`config.mk`:
```
export PLATFORM = ihp-sg13g2
export DESIGN_NAME = dff_link_rr_arbiter
export DESIGN_NICKNAME = d
export VERILOG_FILES = /design/src/rtl/dff_link_pkg.sv /design/src/rtl/rr_picker.sv /design/src/rtl/dff_link_rr_arbiter.sv
export SDC_FILE = /design/constraint.sdc
export NUM_CORES = 1
export LEC_CHECK = 0
export CAP_MARGIN = 20
export CORE_AREA = 18 18 81 84
export CTS_BUF_LIST = sg13g2_buf_16
export DETAILED_ROUTE_END_ITERATION = 6
export DIE_AREA = 0 0 99 102
export DONT_BUFFER_PORTS = 1
export PLACE_DENSITY = 0.68
export SLEW_MARGIN = 25
export SYNTH_ARGS = -nofsm -noshare
export SYNTH_HDL_FRONTEND = slang
export SYNTH_SLANG_ARGS = --single-unit
```
`constraint.sdc`:
```
create_clock -name CLK -period 1.02 [get_ports CLK]
set_clock_uncertainty 0.15 [all_clocks]
set_input_delay 0.102 -clock CLK [delete_from_list [all_inputs] [get_ports CLK]]
set_output_delay 0.102 -clock CLK [all_outputs]
set_load 0.1 [all_outputs]
```
`src/rtl/dff_link_pkg.sv`:
```
// Shared types and constants for the round-robin DFF link arbiter.
// Holds the frame FSM encoding and the counter width helper.
package dff_link_pkg;

    typedef enum logic [1:0] {
        IDLE  = 2'd0,
        SHIFT = 2'd1,
        DRAIN = 2'd2,
        DONE  = 2'd3
    } state_e;

    localparam int WORD_W_DEF     = 4;
    localparam int LINK_DEPTH_DEF = 4;

    // cnt runs 0 .. w+d-1 within one frame
    function automatic int cnt_w(input int w, input int d);
        return (w + d > 1) ? $clog2(w + d) : 1;
    endfunction

endpackage

```
`src/rtl/rr_picker.sv`:
```
// Combinational round-robin picker: first active request after last_grant.
// Produces a one-hot grant and the matching encoded index.
module rr_picker #(
    parameter int N_REQ = 2
) (
    input  logic [N_REQ-1:0]         req,
    input  logic [$clog2(N_REQ)-1:0] last_grant,
    output logic [N_REQ-1:0]         grant,
    output logic [$clog2(N_REQ)-1:0] idx
);

    localparam int ID_W = $clog2(N_REQ);

    logic            found;
    logic [ID_W-1:0] cand;

    always_comb begin
        grant = '0;
        idx   = '0;
        found = 1'b0;
        cand  = '0;
        for (int i = 1; i <= N_REQ; i++) begin
            cand = ID_W'((int'(last_grant) + i) % N_REQ);
            if (!found && req[cand]) begin
                found       = 1'b1;
                grant[cand] = 1'b1;
                idx         = cand;
            end
        end
    end

endmodule

```
`src/rtl/dff_link_rr_arbiter.sv`:
```
// Shares one serial DFF link between N_REQ requesters, round-robin.
// Serializes the granted word LSB-first and reassembles it after the link.
module dff_link_rr_arbiter
    import dff_link_pkg::*;
#(
    parameter int WORD_W     = WORD_W_DEF,
    parameter int LINK_DEPTH = LINK_DEPTH_DEF,
    parameter int N_REQ      = 2
) (
    input  logic                      CLK,
    input  logic                      RST,
    input  logic [N_REQ-1:0]          req_valid,
    input  logic [N_REQ*WORD_W-1:0]   req_data,
    output logic [N_REQ-1:0]          req_ready,
    output logic                      link_data_out,
    input  logic                      link_data_in,
    output logic                      rx_valid,
    output logic [WORD_W-1:0]         rx_data,
    output logic [$clog2(N_REQ)-1:0]  rx_id,
    output logic                      busy
);

    localparam int CNT_W = cnt_w(WORD_W, LINK_DEPTH);
    localparam int ID_W  = $clog2(N_REQ);

    localparam logic [CNT_W-1:0] SHIFT_LAST   = CNT_W'(WORD_W - 1);
    localparam logic [CNT_W-1:0] DRAIN_LAST   = CNT_W'(WORD_W + LINK_DEPTH - 1);
    localparam logic [CNT_W-1:0] SAMPLE_FIRST = CNT_W'(LINK_DEPTH);
    localparam logic [ID_W-1:0]  LAST_ID      = ID_W'(N_REQ - 1);

    state_e            state_q, state_d;
    logic [CNT_W-1:0]  cnt_q, cnt_d;
    logic [WORD_W-1:0] shift_reg_q, shift_reg_d;
    logic [WORD_W-1:0] rx_shift_q, rx_shift_d;
    logic [ID_W-1:0]   last_grant_q, last_grant_d;
    logic [ID_W-1:0]   cur_id_q, cur_id_d;
    logic              rx_valid_q, rx_valid_d;
    logic [WORD_W-1:0] rx_data_q, rx_data_d;
    logic [ID_W-1:0]   rx_id_q, rx_id_d;

    logic [N_REQ-1:0]  pick_grant;
    logic [ID_W-1:0]   pick_idx;

    rr_picker #(
        .N_REQ(N_REQ)
    ) u_picker (
        .req       (req_valid),
        .last_grant(last_grant_q),
        .grant     (pick_grant),
        .idx       (pick_idx)
    );

    always_comb begin
        state_d       = state_q;
        cnt_d         = cnt_q;
        shift_reg_d   = shift_reg_q;
        rx_shift_d    = rx_shift_q;
        last_grant_d  = last_grant_q;
        cur_id_d      = cur_id_q;
        rx_valid_d    = 1'b0;
        rx_data_d     = rx_data_q;
        rx_id_d       = rx_id_q;
        req_ready     = '0;
        link_data_out = 1'b0;

        // Window opens once the first driven bit has crossed the link
        if ((state_q == SHIFT || state_q == DRAIN) && cnt_q >= SAMPLE_FIRST)
            rx_shift_d = {link_data_in, rx_shift_q[WORD_W-1:1]};

        unique case (state_q)
            IDLE: begin
                if (!RST && |req_valid) begin
                    req_ready    = pick_grant;
                    shift_reg_d  = req_data[int'(pick_idx)*WORD_W +: WORD_W];
                    cur_id_d     = pick_idx;
                    last_grant_d = pick_idx;
                    cnt_d        = '0;
                    state_d      = SHIFT;
                end
            end
            SHIFT: begin
                link_data_out = shift_reg_q[0];
                shift_reg_d   = shift_reg_q >> 1;
                cnt_d         = cnt_q + CNT_W'(1);
                if (cnt_q == SHIFT_LAST)
                    state_d = DRAIN;
            end
            DRAIN: begin
                cnt_d = cnt_q + CNT_W'(1);
                if (cnt_q == DRAIN_LAST) begin
                    state_d    = DONE;
                    rx_valid_d = 1'b1;
                    rx_data_d  = rx_shift_d;
                    rx_id_d    = cur_id_q;
                end
            end
            DONE: begin
                state_d = IDLE;
            end
            default: begin
                state_d = IDLE;
            end
        endcase
    end

    always_ff @(posedge CLK) begin
        if (RST) begin
            state_q      <= IDLE;
            cnt_q        <= '0;
            shift_reg_q  <= '0;
            rx_shift_q   <= '0;
            last_grant_q <= LAST_ID;
            cur_id_q     <= '0;
            rx_valid_q   <= 1'b0;
            rx_data_q    <= '0;
            rx_id_q      <= '0;
        end else begin
            state_q      <= state_d;
            cnt_q        <= cnt_d;
            shift_reg_q  <= shift_reg_d;
            rx_shift_q   <= rx_shift_d;
            last_grant_q <= last_grant_d;
            cur_id_q     <= cur_id_d;
            rx_valid_q   <= rx_valid_d;
            rx_data_q    <= rx_data_d;
            rx_id_q      <= rx_id_d;
        end
    end

    assign rx_valid = rx_valid_q;
    assign rx_data  = rx_data_q;
    assign rx_id    = rx_id_q;
    assign busy     = (state_q != IDLE);

endmodule

```
==> reports/metrics.cfg, run 1 <==
[clock_network]
h-tree-depth=2
clk_path_buf_depth=2
clkTransAtPathRegs_ps=20
cts-buffers-inserted=5
insertion_delay_ps=130
root_buffer=buf_16
cts_tree=built
cts_sinks=20

[routing]
drt-vias-per-instance=5.53
postRouteAntennaNets=0
routed_wl_um=3800
drt-wirelength-per-cell_um=21.8
vias=963
drc_errors=0
first_pass_iters=4
drtIter0Drc=27

[finish]
final_area_sq_mm=0.00278
areaGrowthSynthToFinish_pct=45.2
drive_gt1_share_pct=27.6
antennaDiodeCount=0
final_cells=174
nets=187

[yosys]
synth_most_common_cell=dfrbpq_1
synth_area_leaders=dfrbpq_1, o21ai_1, a21oi_1, nor2_1, nand2_1
yosys.area.top_type=dfrbpq_1
yosysUniqueCellTypes=30
ys_top_cells_by_count=dfrbpq_1, o21ai_1, a21oi_1
synthCells=117
yosysSeqAreaShare_pct=51.2
yosysTopAreaCellShare_pct=51.2
synthesis.area_sq_mm=0.00191
synth_seq_cells=20
yosys_warnings=1
synth-main-ff-cell=dfrbpq_1
synth.avg_cell_area_sq_um=16.4

[timing]
min_period_ps=1130
rsz0062_at_grt=yes
hold_viol=0
max_freq_ghz=0.883
drv_fanout=0
post-route-period-util_pct=111
finalSetupViolCount=19
slew-limit-headroom_pct=91.4
finalMaxSlewViolations=0
worst_pin_slew_ps=216
setup_slack_ps=-112
whs_ps=7.50

[die]
num_io_pins=23
rows=17
die_h_um=102
die_w_um=99
nWellTaps=0
core_area_sq_mm=0.00401
start_util_pct=47.7
dieArea_sq_mm=0.0101

[critical_path]
cp-startpoint=state_q[1]
crit_fanout=3
setup.worst_path.end_class=output port
crit_required_ps=770
path_depth=5
cpPeakStageDelay_ps=190
arrival_ps=880
crit_family=simple AND/OR/NAND/NOR gates
r2r_cells=7
cp_cell_sequence=nor2_2, inv_8, buf_2, nor4_2, buf_8
r2r_end=rx_shift_q[2]
critical-path-slowest-cell=dfrbpq_2
r2r_setup_slack_ps=-80
r2r-start=state_q[1]
cp_num_buf_inv=3
cp-start-kind=flop
worstSetupPathType=reg2out

[hold_path]
hold_path_class=in2reg
worstHoldEndpoint=shift_reg_q[0]
worst_hold_startpoint=RST
hold-path-cell-count=3

[outcome]
outcome=finished, violations left
violations=setup timing

[power_and_ir_drop]
p_leak_uw=0.0992
ir_worst_vdd_mv=14.4
p_per_area_mw_per_mm2=815
power.total_uw=2260

[placement]
dp_hpwl_um=2700
post-place-ws_ps=-8.96
io_buffers=0
placed_area_sq_mm=0.00228
gp_congestion=0.453
place_inst=152

[run]
maxCapViolCount=0

[grt]
antenna_found_initial=0
grt_pass1_wl_um=5930
grt_overflow=0
track_usage_pct=5.41
grt_max_degree=10
first_global_vias=970

==> through the flow <==
step | TNS [ps] | utilization (%)
2_1_floorplan | -530 | -
3_3_place_gp | 0 | 56.8
3_5_place_dp | -8.96 | 56.8
4_1_cts | -310 | 66.7
5_1_grt | -1900 | 69.3
6_report | -946 | 69.3
==> worst max path at each step <==
| stage | endpoint | slack, ps |
|---|---|---|
| after floorplan | req_ready[1] | -390 |
| after global placement | req_ready[0] | 20 |
| after detailed placement | req_ready[0] | -9 |
| after CTS | req_ready[0] | -110 |
| after global routing | rx_shift_q[2] | -140 |
| final | req_ready[1] | -110 |
==> power breakdown <==
group          switching (uW)  total, uW  internal [uW]
Combinational             109        190           81.7
Sequential               9.94       1100           1090
Clock                     254        972            718
==> flip-flops by register name (all words and copies together) (netlist names) <==
name / flops
rx_valid: 1
cnt_q: 3
state_q: 2
last_grant_q: 1
cur_id_q: 1
rx_shift_q: 3
shift_reg_q: 4
rx_data: 4
rx_id: 1
==> repair_timing <==
action                                  in CTS  in global routing
endpoints found under the setup margin       4                 21
hold buffers                                 5                  0
setup buffers                                8                  4
hold endpoints to repair                    12                  0
pin swaps                                   10                 10
resized for setup                            4                 17
==> metal layers <==
metal	routed length, um	share of wire (%)	track usage (%)
Metal2	2270	60	14.4
Metal3	1480	39	7.88
Metal4	50	1.3	0
Metal5	0	0	0
==> final cells by class <==
cell class	instances	area (sq um)
clock buffer	5	227
clock inverter	2	10.9
fill	190	1230
inverter	6	45.4
multi-input combinational	87	925
sequential	20	983
tie	20	145
timing repair buffer	34	443
==> cell usage in the layout, fill, tap and decap left out, types with 2 or more instances in the layout <==
cell and n:
buf_1 12, nand2b_1 4, and2_1 2, inv_1 7, dfrbpq_2 2, a21o_1 4
nand2_2 4, a22oi_1 2, a21oi_1 10, buf_4 2, dfrbpq_1 18, tiehi 20
buf_16 6, buf_8 5, nor2b_2 2, a221oi_1 3, nor2_1 9, o21ai_1 15
nor2_2 4, dlygate4sd3_1 5, mux2_1 2, a21oi_2 5, nand2_1 7, nor3_2 3
buf_2 9, nand2b_2 2, nand3_1 2
==> cells by family after synthesis <==
family / after synthesis / share of synthesized area [%]
compound gates: 39 / 20.8
buf+inv: 9 / 3.89
flops: 20 / 51.2
other cells: 1 / 0.379
xor+xnor: 1 / 0.758
simple gates: 45 / 21.0
mux: 2 / 1.90
==> worst register-to-register path, stage delays in order (launching register included) <==
cell and delay (ps):
dfrbpq_2 190, buf_1 100, buf_8 90, xnor2_1 120, nor2b_2 70, buf_8 90, nand2b_1 100, a21oi_2 70
Note: power is estimated with default switching activity, not from simulation.
==> run 2: changes to the inputs <==
--- a/config.mk
+++ b/config.mk
@@ -11,7 +11,7 @@
 export DETAILED_ROUTE_END_ITERATION = 6
 export DIE_AREA = 0 0 99 102
 export DONT_BUFFER_PORTS = 1
-export PLACE_DENSITY = 0.68
+export PLACE_DENSITY = 0.73
 export SLEW_MARGIN = 25
 export SYNTH_ARGS = -nofsm -noshare
 export SYNTH_HDL_FRONTEND = slang
==> run 2 against run 1 <==
Against the previous run:
- the flow still finishes with violations (setup timing)
- power up 0.97%
- utilization is 1.0 points higher
- maximum frequency rose by 2.1%
- sequential power about the same
- register-to-register slack is essentially flat
- combinational power increased by 9%
- cell count grew 2.3%
- design area increased by 1.5%
==> reports/metrics.cfg, run 2 (same netlist as run 1, synthesis figures left out) <==
[critical_path]
cpPeakStageDelay_ps=180  ; about the same
cp-start-kind=flop
path_depth=5  ; unchanged
cp_cell_sequence=nor2_2, inv_8, nor3_2, and3_2, buf_16
crit_required_ps=770  ; about the same
r2r_cells=7  ; unchanged
critical-path-slowest-cell=dfrbpq_2
crit_family=simple AND/OR/NAND/NOR gates
crit_fanout=3  ; unchanged
cp_num_buf_inv=2  ; -1
worstSetupPathType=reg2out
arrival_ps=860  ; -20 ps
setup.worst_path.end_class=output port

[timing]
max_freq_ghz=0.902  ; +2.1%
min_period_ps=1110  ; -23.8 ps
post-route-period-util_pct=109  ; -2.3 points
finalMaxSlewViolations=0  ; unchanged
tns_ps=-906  ; +40.0 ps
worst_pin_slew_ps=217  ; +0.775 ps
rsz0062_at_grt=yes
slew-limit-headroom_pct=91.3  ; about the same
drv_fanout=0  ; unchanged
finalSetupViolCount=19  ; unchanged
hold_viol=0  ; unchanged
setup_slack_ps=-88.5  ; +23.8 ps

[die]
die_h_um=102  ; unchanged
core_area_sq_mm=0.00401  ; unchanged
rows=17  ; unchanged
nWellTaps=0  ; unchanged
start_util_pct=47.7  ; unchanged
dieArea_sq_mm=0.0101  ; unchanged
num_io_pins=23  ; unchanged
die_w_um=99  ; unchanged

[finish]
antennaDiodeCount=0  ; unchanged
layout_common_cells=tiehi, dfrbpq_1, o21ai_1, buf_1
final_area_sq_mm=0.00282  ; +1.5%
finalCoreUtilization_pct=70.4  ; +1.0 points
final_cells=178  ; +2.3%
drive_gt1_share_pct=26.4  ; -1.2 points
fillers=185  ; -2.6%
nets=191  ; +2.1%
layout_commonest_cell=tiehi
areaGrowthSynthToFinish_pct=47.4

[placement]
placed_area_sq_mm=0.00229  ; +0.64%
dp_hpwl_um=3070  ; +13%
post-place-ws_ps=-39.7  ; -30.7 ps
place_inst=153  ; +0.66%
gp_congestion=0.450  ; -0.64%
io_buffers=0  ; unchanged

[power_and_ir_drop]
p_per_area_mw_per_mm2=810  ; -0.52%
p_leak_uw=0.0993  ; +0.15%
ir_worst_vdd_mv=3.83  ; -73%

[routing]
drc_errors=0  ; unchanged
wl_metal3_um=1540  ; +4.0%
wl_metal2_um=2560  ; +13%
dr_wl_metal4_um=278  ; +460%
drtIter0Drc=63  ; +130%
drt-vias-per-instance=5.76  ; +4.1%
vias=1026  ; +6.5%
drt-wirelength-per-cell_um=24.7  ; +13%
first_pass_iters=4  ; unchanged
postRouteAntennaNets=0  ; unchanged
routed_wl_um=4390  ; +15%

[clock_network]
h-tree-depth=2  ; unchanged
root_buffer=buf_16
clk_path_buf_depth=2  ; unchanged
cts_sinks=20  ; unchanged
insertion_delay_ps=130  ; about the same
clkTransAtPathRegs_ps=20  ; about the same
cts-buffers-inserted=5  ; unchanged
cts_tree=built

[run]
maxCapViolCount=0  ; unchanged

[grt]
grt_max_degree=10  ; unchanged
track_usage_pct=6.27  ; +0.86 points
antenna_found_initial=0  ; unchanged
first_global_vias=987  ; +1.8%
grt_overflow=0  ; unchanged
grt_pass1_wl_um=6560  ; +11%

[outcome]
outcome=finished, violations left
violations=setup timing

[hold_path]
hold-path-cell-count=2  ; -1
hold_path_class=in2reg

[run 2: cell count changes in the layout (fill, tap and decap cells not counted), sizes merged]
cell	previous run	this run
dlygate4sd3	5	4
buf	34	39
[run 2: area by class of cell]
type	instances	area (sq um)	share of cell area [%]
Timing Repair Buffer	38	499	17.7
Sequential cell	20	983	34.9
Tie cell	20	145	5.14
Inverter	6	45.4	1.61
Clock inverter	2	10.9	0.386
Multi-Input combinational cell	87	911	32.3
Clock buffer	5	227	8.04
[run 2: through the flow]
step,power (uW),hold slack (ps)
after floorplan,1220,55.9
after global placement,1260,12.9
final,2290,14.1
after detailed placement,1260,13.8
after CTS,2270,5.71
after global routing,2350,8.70
[run 2: where the power goes]
part	switching, uW	total, uW	internal [uW]
logic	116	208	91.5
clock network	258	976	718
registers	9.99	1100	1090
total	384	2290	1900
[run 2: path summary, 6_finish.rpt]
path               start              to  slack [ps]
max           state_q[0]    req_ready[0]         -90
min          req_data[4]  shift_reg_q[0]          10
max reg2reg   state_q[1]      rx_data[2]         -80
min reg2reg        rx_id           rx_id         150
[run 2: what timing repair did]
item	4_1_cts	5_1_grt
setup buffers	8	7
resized for setup	7	13
endpoints found under the setup margin	6	23
hold buffers	4	0
endpoints found under the hold margin	12	0
pin swaps	9	17
[run 2: layer usage]
metal	share of wire, %	track usage (%)
Metal5	0.25	0
Metal3	35	7.88
Metal2	58	17.6
Metal4	6.3	0.705
==> run 3: changes to the inputs <==
--- a/config.mk
+++ b/config.mk
@@ -11,6 +11,7 @@
 export DETAILED_ROUTE_END_ITERATION = 6
 export DIE_AREA = 0 0 99 102
 export DONT_BUFFER_PORTS = 1
+export HOLD_SLACK_MARGIN = 0.12
 export PLACE_DENSITY = 0.73
 export SLEW_MARGIN = 25
 export SYNTH_ARGS = -nofsm -noshare
==> run 3 against run 2 <==
Against the previous run:
- the flow finishes with violations (hold timing, setup timing)
- critical path depth stayed put
- largest power group unchanged
- hold slack got worse by 140 ps
- global-route usage grew 0.17 points
- critical endpoint unchanged
- setup slack got worse by 13 ps
- first-iteration DRC count rose by 54%
- routed wire length rose by 0.98%
- maximum frequency is 1.1% lower
- non-clock buffer count rose by 2
==> reports/metrics.cfg, run 3 (same netlist as run 1, synthesis figures left out) <==
[outcome]
outcome=finished, violations left
violations=hold timing, setup timing

[die]
die_h_um=102  ; unchanged
core_area_sq_mm=0.00401  ; unchanged
num_io_pins=23  ; unchanged
dieArea_sq_mm=0.0101  ; unchanged
die_w_um=99  ; unchanged
nWellTaps=0  ; unchanged
rows=17  ; unchanged
start_util_pct=47.7  ; unchanged

[timing]
worst_pin_slew_ps=218  ; +1.19 ps
whs_ps=-131  ; -145 ps
drv_fanout=0  ; unchanged
slew-limit-headroom_pct=91.3  ; about the same
min_period_ps=1120  ; +12.7 ps
rsz0062_at_grt=yes
finalSetupViolCount=16  ; -3
post-route-period-util_pct=110  ; +1.2 points
finalMaxSlewViolations=0  ; unchanged
setup_slack_ps=-101  ; -12.7 ps
max_freq_ghz=0.892  ; -1.1%
hold_viol=9  ; +9

[routing]
dr_wl_metal4_um=307  ; +10%
drc_errors=0  ; unchanged
wl_metal2_um=2520  ; -1.4%
vias=1045  ; +1.9%
first_pass_iters=4  ; unchanged
drt-wirelength-per-cell_um=24.6  ; -0.14%
drt-vias-per-instance=5.81  ; +0.72%
postRouteAntennaNets=0  ; unchanged
drtIter0Drc=97  ; +54%
routed_wl_um=4430  ; +0.98%
wl_metal3_um=1600  ; +3.8%

[clock_network]
cts-buffers-inserted=5  ; unchanged
insertion_delay_ps=130  ; about the same
clkTransAtPathRegs_ps=20  ; about the same
h-tree-depth=2  ; unchanged
cts_tree=built
cts.hold.buffers_added=11  ; +7
clk_path_buf_depth=2  ; unchanged
cts_sinks=20  ; unchanged
root_buffer=buf_16

[critical_path]
crit_fanout=3  ; unchanged
r2r-start=state_q[1]
setup.worst_path.end_class=output port
cp-start-kind=flop
crit_required_ps=770  ; about the same
cp-startpoint=state_q[0]
arrival_ps=870  ; about the same
worstSetupPathType=reg2out

[placement]
io_buffers=0  ; unchanged
placed_area_sq_mm=0.00229  ; unchanged
dp_hpwl_um=3070  ; unchanged
gp_congestion=0.450  ; unchanged

[grt]
grt_overflow=0  ; unchanged
grt_max_degree=14  ; +4
track_usage_pct=6.44  ; +0.17 points
first_global_vias=1033  ; +4.7%
grt_pass1_wl_um=6760  ; +3.1%
antenna_found_initial=0  ; unchanged

[power_and_ir_drop]
p_per_area_mw_per_mm2=796  ; -1.8%
ir_worst_vdd_mv=4.46  ; +17%
clockPowerShare_pct=42.7  ; about the same
power.total_uw=2290  ; about the same
power_frac_comb_pct=9.0  ; about the same
p_seq_share_pct=48.3  ; about the same
swShare_pct=16.6  ; -0.17 points
netSwitchingPower_uw=380  ; -1.0%
p_leak_uw=0.0966  ; -2.8%
internal_power_uw=1910  ; +0.14%

[run]
maxCapViolCount=0  ; unchanged

[hold_path]
worst_hold_startpoint=RST
hold_path_class=in2reg

[finish]
antennaDiodeCount=0  ; unchanged
finalCoreUtilization_pct=71.6  ; +1.2 points
drive_gt1_share_pct=25.0  ; -1.4 points
layout_commonest_cell=tiehi
nets=193  ; +1.0%
areaGrowthSynthToFinish_pct=50.0
fillers=183  ; -1.1%
final_area_sq_mm=0.00287  ; +1.7%
layout_common_cells=tiehi, dfrbpq_1, o21ai_1, buf_1

run 3: cell count changes in the layout (fill, tap and decap cells not counted), sizes merged:
| cell | before | now |
|---|---|---|
| buf | 39 | 34 |
| dlygate4sd3 | 4 | 11 |
run 3: cell type report:
class	count	area (sq um)	share of cell area, %
sequential	20	983	34.3
multi-input combinational	87	909	31.7
timing repair buffer	40	550	19.2
clock buffer	5	227	7.90
tie	20	145	5.06
inverter	6	45.4	1.58
clock inverter	2	10.9	0.379
run 3: repair_timing:
item | CTS | global route
pin swaps | 9 | 15
setup endpoints to repair | 6 | 23
setup buffers | 8 | 4
gates resized for setup | 7 | 10
hold endpoints to repair | 17 | 16
run 3: final timing paths:
kind / to / slack (ps) / cells after the start
setup / recovery: req_ready[0] / -100 / 5
hold / removal: rx_shift_q[2] / -130 / 1
setup reg to reg: rx_data[2] / -80 / 7
hold reg to reg: rx_id / 150 / 2
run 3: metal layers:
| layer | vias to the layer above | track usage, % | part of all wire, % |
|---|---|---|---|
| Metal4 | 2 | 0.987 | 6.9 |
| Metal1 | 531 | - | - |
| Metal2 | 480 | 17.5 | 57 |
| Metal5 | - | 0 | 0.023 |
| Metal3 | 32 | 8.32 | 36 |
run 3: worst max-delay path, cell delays in order (launching register included):
cell      delay (ps)
dfrbpq_2         180
nor2_2           130
inv_8             50
nor3_2           100
and3_2           180
buf_16           100
run 3: power by group through the flow:
stage	Combinational, uW	Clock (uW)	Sequential, uW
CTS	193	992	1100
floorplan	110	0	1110
global route	221	1020	1110
detailed placement	151	0	1110
finish	206	975	1100
global placement	146	0	1110
run 3: through the flow:
step	TNS (ps)	setup WS, ps	instances
2_1_floorplan	-530	-391	136
3_3_place_gp	0	26.2	153
3_5_place_dp	-56.8	-39.7	153
4_1_cts	-1150	-104	179
5_1_grt	-1680	-148	180
6_report	-792	-101	180
